[src/rtl/mmc1_serial_writer.sv]
// MMC1 serial register port bus initiator: turns a 5-bit register write command into
// D0 serial writes (or one D7 reset write) on a self-generated M2, and keeps mapper shadows.
module mmc1_serial_writer #(
    parameter int HALF_CLKS  = 6,
    parameter int GAP_CYCLES = 1
) (
    input  logic       CLK,
    input  logic       RST,
    input  logic       CMD_VALID,
    output logic       CMD_READY,
    input  logic       CMD_RESET,
    input  logic [1:0] CMD_REG,
    input  logic [4:0] CMD_DATA,
    output logic       DONE,
    output logic       CPU_M2,
    output logic       nCPU_ROMSEL,
    output logic       nCPU_RW,
    output logic       CPU_A14,
    output logic       CPU_A13,
    output logic       CPU_D0,
    output logic       CPU_D7,
    output logic [4:0] SH_CONTROL,
    output logic [4:0] SH_CHR0,
    output logic [4:0] SH_CHR1,
    output logic [4:0] SH_PRG
);

    localparam int              PERIOD        = 2 * HALF_CLKS;
    localparam int              PW            = (PERIOD > 2) ? $clog2(PERIOD) : 1;
    localparam logic [PW-1:0]   PHASE_LAST    = PW'(PERIOD - 1);
    localparam logic [PW-1:0]   PHASE_HIGH    = PW'(HALF_CLKS);
    localparam int              GW            = (GAP_CYCLES > 1) ? $clog2(GAP_CYCLES) : 1;
    localparam logic [GW-1:0]   GAP_LAST      = GW'(GAP_CYCLES - 1);
    localparam logic [4:0]      CONTROL_RESET = 5'b01100;

    typedef enum logic [1:0] {
        S_IDLE,
        S_ARM,
        S_WRITE,
        S_GAP
    } state_t;

    state_t          state;
    state_t          state_next;
    logic [PW-1:0]   phase;
    logic            armed;
    logic            cmd_is_reset;
    logic [1:0]      cmd_reg;
    logic [4:0]      cmd_data;
    logic [2:0]      bit_idx;
    logic [GW-1:0]   gap_cnt;
    logic [1:0]      addr_q;
    logic            done_q;

    logic            boundary;
    logic            last_write;
    logic            write_active;
    logic            accept;
    logic            start_write;
    logic            enter_gap;
    logic            gap_step;
    logic            next_write;
    logic            finish;

    assign boundary     = (phase == PHASE_LAST);
    assign last_write   = cmd_is_reset || (bit_idx == 3'd4);
    assign write_active = (state == S_WRITE);

    always_ff @(posedge CLK) begin
        if (RST) begin
            state <= S_IDLE;
        end else begin
            state <= state_next;
        end
    end

    // Bus-visible state only moves on boundaries; IDLE->ARM just latches the command.
    always_comb begin
        state_next  = state;
        accept      = 1'b0;
        start_write = 1'b0;
        enter_gap   = 1'b0;
        gap_step    = 1'b0;
        next_write  = 1'b0;
        finish      = 1'b0;
        case (state)
            S_IDLE: begin
                if (armed && CMD_VALID) begin
                    accept     = 1'b1;
                    state_next = S_ARM;
                end
            end
            S_ARM: begin
                if (boundary) begin
                    start_write = 1'b1;
                    state_next  = S_WRITE;
                end
            end
            S_WRITE: begin
                if (boundary) begin
                    enter_gap  = 1'b1;
                    state_next = S_GAP;
                end
            end
            S_GAP: begin
                if (boundary) begin
                    if (gap_cnt == GAP_LAST) begin
                        if (last_write) begin
                            finish     = 1'b1;
                            state_next = S_IDLE;
                        end else begin
                            next_write = 1'b1;
                            state_next = S_WRITE;
                        end
                    end else begin
                        gap_step = 1'b1;
                    end
                end
            end
            default: state_next = S_IDLE;
        endcase
    end

    always_ff @(posedge CLK) begin
        if (RST) begin
            phase        <= '0;
            armed        <= 1'b0;
            cmd_is_reset <= 1'b0;
            cmd_reg      <= 2'b00;
            cmd_data     <= 5'b00000;
            bit_idx      <= 3'd0;
            gap_cnt      <= '0;
            addr_q       <= 2'b00;
            done_q       <= 1'b0;
        end else begin
            phase  <= boundary ? '0 : phase + PW'(1);
            armed  <= 1'b1;
            done_q <= finish;
            if (accept) begin
                cmd_is_reset <= CMD_RESET;
                cmd_reg      <= CMD_REG;
                cmd_data     <= CMD_DATA;
            end
            // Address is only loaded at a boundary so it never moves mid M2 cycle.
            if (start_write) begin
                addr_q  <= cmd_reg;
                bit_idx <= 3'd0;
            end
            if (enter_gap) begin
                gap_cnt <= '0;
            end
            if (gap_step) begin
                gap_cnt <= gap_cnt + GW'(1);
            end
            if (next_write) begin
                bit_idx <= bit_idx + 3'd1;
            end
        end
    end

    // Shadows mirror what the mapper latches on its fifth write or a D7 reset write.
    always_ff @(posedge CLK) begin
        if (RST) begin
            SH_CONTROL <= CONTROL_RESET;
            SH_CHR0    <= 5'b00000;
            SH_CHR1    <= 5'b00000;
            SH_PRG     <= 5'b00000;
        end else if (finish) begin
            if (cmd_is_reset) begin
                SH_CONTROL <= SH_CONTROL | CONTROL_RESET;
            end else begin
                case (cmd_reg)
                    2'b00:   SH_CONTROL <= cmd_data;
                    2'b01:   SH_CHR0    <= cmd_data;
                    2'b10:   SH_CHR1    <= cmd_data;
                    default: SH_PRG     <= cmd_data;
                endcase
            end
        end
    end

    assign CPU_M2      = (phase >= PHASE_HIGH);
    assign nCPU_RW     = !write_active;
    assign nCPU_ROMSEL = !(write_active && CPU_M2);
    assign CPU_A14     = addr_q[1];
    assign CPU_A13     = addr_q[0];
    assign CPU_D0      = write_active && !cmd_is_reset && cmd_data[bit_idx];
    assign CPU_D7      = write_active && cmd_is_reset;
    assign DONE        = done_q;
    assign CMD_READY   = (state == S_IDLE) && armed;

endmodule

[config.mk]
export PLATFORM = asap7
export DESIGN_NAME = mmc1_serial_writer
export DESIGN_NICKNAME = d
export VERILOG_FILES = /design/src/rtl/mmc1_serial_writer.sv
export SDC_FILE = /design/constraint.sdc
export NUM_CORES = 1
export LEC_CHECK = 0
export ABC_AREA = 1
export BUFFER_PORTS_ARGS = -buffer_cell BUFx4_ASAP7_75t_R
export CAP_MARGIN = 20
export CORE_MARGIN = 1.2
export CORE_UTILIZATION = 47
export CORNER = TC
export CTS_CLUSTER_DIAMETER = 5
export DETAILED_ROUTE_END_ITERATION = 6
export PLACE_DENSITY = 0.7
export SYNTH_ARGS = -nofsm -noshare
export SYNTH_HDL_FRONTEND = slang
export SYNTH_SLANG_ARGS = --single-unit
[constraint.sdc]
# times in ps, capacitances in fF
create_clock -name CLK -period 565 [get_ports CLK]
set_input_delay 84.75 -clock CLK [delete_from_list [all_inputs] [get_ports CLK]]
set_output_delay 84.75 -clock CLK [all_outputs]
set_load 1 [all_outputs]
==> qor.yml, run 1 <==
fin_crit_ps: 350
route.vias.total: 2034
intPower_mw: 0.118
utilization: 0.565
finalClockSkew_ps: 4.54
ys_warn_count: 1
seq_area_um2: 12.0
insertion_delay_ps: 53
p_switching_mw: 0.0437
period_share: 0.620
drtIter0Drc: 25
start_util: 0.487
grt_pass1_vias: 1992
ys.flop_type: "DFFHQNx1"
wl_m3_um: 253
crit_arrival_ps: 265
highest_layer: "M5"
syn-cell-area_um2: 32.6
fmax_mhz: 2860
synth.distinct_cells: 27
htreeDepth: 2
area_growth_pct: 16.1
die_w_um: 10.7
p_per_area_nw_per_um2: 4280
hp-start: "CMD_REG[1]"
grt.overflow.total: 0
cp-endpoint: "CPU_D0"
die_y_um: 10.7
grt_max_degree: 28
fill_cells: 376
crit_family: "flip-flops"
clk_path_buf_depth: 2
nets: 295
drcViolationCount: 0
setup_tns_ps: 0
synth_nets: 258
worstMarginPinSlew_ps: 127
cp_slowest_cell: "DFFHQNx1"
r2r_slack_ps: 274
postCtsSetupBuffers: 0
numCtsBuffers: 5
comb_power_share: 0.128
synthesis.area_per_instance_um2: 0.132
routabilityCongestion: 0.517
synth_cells: 247
startpoint_type: "flip-flop"
yosysTopAreaCell: "DFFHQNx1"
ys_ff_latch: 41
slew_headroom: 0.602
drive_gt1_frac: 0.295
fp.dieArea_um2: 115
status: "finished, final reports clean"
hpwl_um: 407
hp-class: "in -> reg"
multi_input_comb_area_um2: 17.1
fp-row-count: 30
diodes: 0
yosysMostFrequentCell: "INVx1"
crit_path_end_kind: "primary output"
r2r-end: "SH_CHR1[4]"
grt_pass1_wl_um: 882
cts_resized: 0
wl_um: 523
leakage_nw: 35.1
worstSetupStartpoint: "cmd_is_reset"
pwr-share-seq: 0.560
post_drt_wl_per_cell_um: 1.52
ys_seq_area_frac: 0.367
path_depth: 4
ant_nets: 0
criticalPathCategory: "reg -> out"
ir_drop_uv: 999
wl_m2_um: 207
clkTransAtPathRegs_ps: 37
cts_tree: "done"
timing.rr.start: "state[0]"
max_stage_delay_ps: 94
rsz0062_at_grt: "false"
drt_pass1_iterations: 2
grt_usage: 0.0598
r2r_cells: 6
switching_share: 0.270
io_pins: 40
io_buffers: 39
ys_top_cells_by_count: "INVx1 (45), DFFHQNx1 (41), AOI21x1 (26)"
wl_m4_um: 37
cts_hold_buf: 0
critPathBufInv: 2
viasPerCell: 5.90
final_max_slew_viol_count: 0
drv_cap: 0
yosysTopAreaCellShare: 0.367
clock-sinks: 41
synth-async-reset-ratio: 0
path_cells: "INVx1 -> OR3x1 -> AOI21x1 -> BUFx4"
hold_viol: 0
synth_top_cells_by_area: "DFFHQNx1 (37%), NAND3x1 (10%), AOI21x1 (9.3%), OAI21x1 (8.2%), OA21x2 (6.9%)"
pwr-share-clk: 0.312
cp.required_ps: 480
finalSetupViolCount: 0
clockRootBuffer: "BUFx2"
crit_fanout: 7
core_um2: 66.9
==> through the flow <==
stage	total power, mW	instances	instance area, um2	setup slack [ps]	hold WS [ps]
after floorplan	0.113	247	32.6	305	63.7
after global placement	0.115	337	37.0	282	61.9
after detailed placement	0.115	337	37.0	280	62.6
after CTS	0.163	345	37.8	214	53.1
after global routing	0.166	345	37.8	206	49.9
final	0.162	345	37.8	215	54.3
==> worst min path at each step <==
stage	end	slack, ps	cells after the start
CTS	cmd_reg[1]	53	2
global placement	SH_CONTROL[3]	62	3
detailed placement	SH_CONTROL[3]	63	3
floorplan	SH_CONTROL[2]	64	3
global route	cmd_reg[1]	50	2
finish	cmd_reg[1]	54	2
==> layout make-up <==
class,instances,share of cell area
timing repair buffer,39,0.105
tap,60,0.0463
multi-input combinational,148,0.453
clock buffer,8,0.0212
inverter,49,0.0586
sequential,41,0.316
==> power groups by stage <==
stage | logic (mW) | clock network [mW] | registers, mW
after detailed placement | 0.0209 | 0 | 0.0945
after floorplan | 0.0192 | 0 | 0.0934
after global placement | 0.0209 | 0 | 0.0945
final | 0.0208 | 0.0505 | 0.0906
after global routing | 0.0219 | 0.0532 | 0.0908
after CTS | 0.0210 | 0.0514 | 0.0906
==> metal layers <==
metal / up-vias / GRT usage
M7: - / 0
M6: 0 / 0
M5: 0 / 0.0257
M4: 28 / 0.0194
M3: 62 / 0.118
M2: 1077 / 0.129
M1: 867 / -
==> kinds of logic (layout without fill, tap and decap cells) <==
family          after synthesis  count (layout)  synth area share
compound gates               78              78             0.267
xor+xnor                      2               2           0.00985
buf+inv                      58              96             0.107
flops                        41              41             0.367
simple gates                 68              68             0.249
==> cell usage in the layout (no fill, tap or decap) <==
cell      count
NOR3x1        1
OR4x2         1
AOI21x1      26
AND3x1        2
NOR2x1       16
BUFx4f        2
OA21x2       22
BUFx4        39
AND2x2        2
INVx2         3
BUFx2         5
OA211x2       2
OR3x1         3
NAND3x2       1
INVx3         1
NAND2x2       1
NAND2x1      18
NOR3x2        1
INVx1        45
NAND3x1      21
OAI21x1      23
BUFx10        1
AO221x1       1
DFFHQNx1     41
XOR2x2        2
NOR2x2        1
AO21x1        4
(Power assumes the default switching activity.)
==> run 2, diff against run 1 <==
PLACE_DENSITY = 0.72   (was 0.7)
clock period = 290 ps   (was 565 ps; I/O delays follow)
==> qor.yml, run 2 (synthesis results as in run 1) <==
grt.overflow.total: 0
hold_viol: 0
cp.required_ps: 247
critPathBufInv: 2
nets: 314
hp-class: "in -> reg"
grt_pass1_vias: 2042
ant_nets: 0
fmax_mhz: 3640
area_growth_pct: 20.8
numCtsBuffers: 5
leakage_nw: 38.3
period_share: 0.948
grt_pass1_wl_um: 914
cp_slowest_cell: "DFFHQNx1"
start_util: 0.487
viasPerCell: 5.97
post-place-ws_ps: 30.6
die_y_um: 10.7
drcViolationCount: 0
io_pins: 40
worstMarginPinSlew_ps: 118
slew_headroom: 0.630
grt_usage: 0.0628
wl_um: 558
finalSetupViolCount: 0
diodes: 0
route.vias.total: 2166
drtIter0Drc: 44
timing.rr.start: "bit_idx[0]"
status: "finished, final reports clean"
cp_common_cell: "OA21x2"
hp-start: "CMD_REG[1]"
hold_depth: 2
mostFrequentLayoutCell: "INVx1"
post_drt_wl_per_cell_um: 1.54
place_area_um2: 37.8
drv_cap: 0
fin_ws_ps: 15.2
cts_tree: "done"
crit_family: "compound AO/OA/AOI/OAI gates"
final_cell_area_um2: 39.4
core_um2: 66.9
drt_pass1_iterations: 2
rsz0062_at_grt: "false"
mostFrequentLayoutCells: "INVx1 (44), DFFHQNx1 (39), BUFx4 (38), AOI21x1 (26), OAI21x1 (23)"
final_max_slew_viol_count: 0
crit_path_end_kind: "primary output"
r2r_cells: 6
htreeDepth: 2
io_buffers: 39
ir_drop_uv: 2280
grt_max_degree: 24
setup_tns_ps: 0
clockRootBuffer: "BUFx2"
startpoint_type: "flip-flop"
utilization: 0.588
routabilityCongestion: 0.534
fin_crit_ps: 275
drive_gt1_frac: 0.347
finalPower_mw: 0.302
clock-sinks: 41
path_cells: "BUFx3 -> OA21x2 -> OA21x2 -> OAI21x1 -> AOI21x1 -> BUFx4f"
crit_fanout: 3
hpwl_um: 437
insertion_delay_ps: 53
criticalPathCategory: "reg -> out"
worstSetupStartpoint: "bit_idx[1]"
fp.dieArea_um2: 115
fp-row-count: 30
path_depth: 6
crit_arrival_ps: 231
max_stage_delay_ps: 65
die_w_um: 10.7
clk_path_buf_depth: 2
finalClockSkew_ps: 4.58
clkTransAtPathRegs_ps: 35
p_per_area_nw_per_um2: 7660
## run 2: changes by cell type in the layout (fill, tap and decap cells not counted), sizes merged
cell / delta
BUF: +18
## run 2: path summary, 6_finish.rpt
check                        to  slack, ps
setup / recovery         CPU_D0         15
hold / removal       cmd_reg[1]         15
setup reg to reg     SH_CHR1[4]         19
hold reg to reg   SH_CONTROL[3]         60
## run 2: metrics by stage
step	std cells	hold slack [ps]
2_1_floorplan	247	54.3
3_3_place_gp	345	61.7
3_5_place_dp	345	62.6
4_1_cts	358	2.53
5_1_grt	363	9.85
6_report	363	14.9
## run 2: final cells by class
class | count | area (um2)
tap | 60 | 1.75
sequential | 41 | 12.0
timing repair buffer | 58 | 5.70
inverter | 49 | 2.25
clock buffer | 7 | 0.554
multi-input combinational | 148 | 17.1
fill | 379 | 27.6
## run 2: timing repair
action	4_1_cts	5_1_grt
endpoints found under the hold margin	0	1
setup endpoints to repair	1	1
pin swaps	0	3
setup buffers	6	5
resized for setup	2	3
hold buffers	0	1
## run 2: power by group
part / internal, mW / leakage [nW] / switching [mW]
Clock: 0.0273 / 0.546 / 0.0508
Sequential: 0.171 / 9.14 / 0.00420
Combinational: 0.0193 / 28.6 / 0.0288
## run 2: routing by layer
layer | routed length (um) | track usage | share of wire
M7 | 0 | 0 | 0
M6 | 0 | 0 | 0
M5 | 24 | 0.0253 | 0.043
M4 | 36 | 0.0212 | 0.065
M3 | 274 | 0.125 | 0.49
M2 | 222 | 0.135 | 0.40
==> run 3, diff against run 2 <==
CORE_ASPECT_RATIO = 0.9   (was not set)
CORE_UTILIZATION = 40   (was 47)
PLACE_DENSITY = not set   (was 0.72)
==> qor.yml, run 3 (synthesis results as in run 1) <==
clkTransAtPathRegs_ps: 39
hp-class: "in -> reg"
drcViolationCount: 0
fp-row-count: 31
clock-sinks: 41
crit_path_end_kind: "primary output"
nets: 310
fmax_mhz: 3590
route.vias.total: 2144
clockRootBuffer: "BUFx2"
pwr-share-seq: 0.542
hpwl_um: 446
die_w_um: 11.9
intPower_mw: 0.238
wl_um: 576
diodes: 0
path_cells: "INVx1 -> OR3x1 -> AOI21x1 -> BUFx4f"
timing.hold.ws_ps: 11.9
drv_cap: 0
slew_headroom: 0.703
post-place-ws_ps: 31.9
numCtsBuffers: 5
hold_viol: 0
fill_cells: 428
fin_crit_ps: 279
worstMarginPinSlew_ps: 95.0
period_share: 0.962
highest_layer: "M5"
mostFrequentLayoutCells: "INVx1 (44), DFFHQNx1 (40), BUFx4 (38), AOI21x1 (26), OAI21x1 (23)"
mostFrequentLayoutCell: "INVx1"
cts_tree: "done"
drtIter0Drc: 40
drive_gt1_frac: 0.337
status: "finished, final reports clean"
comb_power_share: 0.138
finalSetupViolCount: 0
insertion_delay_ps: 55
drt_pass1_iterations: 4
wl_m4_um: 35
post_drt_wl_per_cell_um: 1.59
seq_area_um2: 12.0
clk_path_buf_depth: 2
die_y_um: 11.0
fin_ws_ps: 11.2
ir_drop_uv: 2650
crit_arrival_ps: 235
utilization: 0.498
leakage_nw: 38.5
switching_share: 0.267
startpoint_type: "flip-flop"
grt_max_degree: 19
finalClockSkew_ps: 4.56
ant_nets: 0
criticalPathCategory: "reg -> out"
wl_m3_um: 256
io_buffers: 39
grt_usage: 0.0575
crit_fanout: 6
max_stage_delay_ps: 77
place_area_um2: 38.1
cp.required_ps: 247
fp.dieArea_um2: 131
final_cell_area_um2: 39.4
grt.overflow.total: 0
grt_pass1_wl_um: 962
grt_pass1_vias: 2055
p_switching_mw: 0.0865
multi_input_comb_area_um2: 17.1
viasPerCell: 5.92
htreeDepth: 2
pwr-share-clk: 0.320
final_max_slew_viol_count: 0
finalPower_mw: 0.324
cp_slowest_cell: "DFFHQNx2"
routabilityCongestion: 0.553
core_um2: 79.1
start_util: 0.412
io_pins: 40
wl_m2_um: 262
cts_hold_buf: 0
area_growth_pct: 21.0
p_per_area_nw_per_um2: 8230
-- run 3: routing by layer --
metal | global-route usage | vias to the layer above
M6 | 0 | 0
M4 | 0.0200 | 25
M2 | 0.142 | 1148
M5 | 0.0207 | 0
M1 | - | 897
M7 | 0 | -
M3 | 0.0999 | 74
-- run 3: worst max-delay path, delay by kind of cell, from the launching register on --
kind	cells	cell delay [ps]
simple gates	1	38
buf+inv	2	48
flops	1	77
compound gates	1	17
-- run 3: layout make-up --
type	count	share of cell area
Clock buffer	8	0.0215
Inverter	49	0.0570
Multi-Input combinational cell	148	0.434
Sequential cell	41	0.304
Tap cell	62	0.0459
Timing Repair Buffer	54	0.138
-- run 3: repair_timing --
action	in CTS	in global routing
pin swaps	0	1
setup endpoints to repair	1	1
setup buffers	4	1
resized for setup	1	3
-- run 3: final timing paths --
kind,from,to,slack [ps],cells after the start
setup / recovery,cmd_is_reset,CPU_D0,11,4
hold / removal,CMD_DATA[1],cmd_data[1],12,2
setup reg to reg,bit_idx[0],SH_CONTROL[4],21,8
hold reg to reg,SH_CONTROL[3],SH_CONTROL[3],60,3
-- run 3: power groups by stage --
stage	clock network, mW	registers, mW	logic [mW]
after floorplan	0	0.182	0.0374
after global placement	0	0.183	0.0447
after detailed placement	0	0.183	0.0448
after CTS	0.105	0.176	0.0450
after global routing	0.109	0.176	0.0471
final	0.104	0.176	0.0448
-- run 3: metrics by stage --
| stage | TNS [ps] | std cells |
|---|---|---|
| finish | 0 | 362 |
| global route | -0.839 | 362 |
| CTS | 0 | 361 |
| detailed placement | 0 | 349 |
| global placement | 0 | 349 |
| floorplan | 0 | 247 |
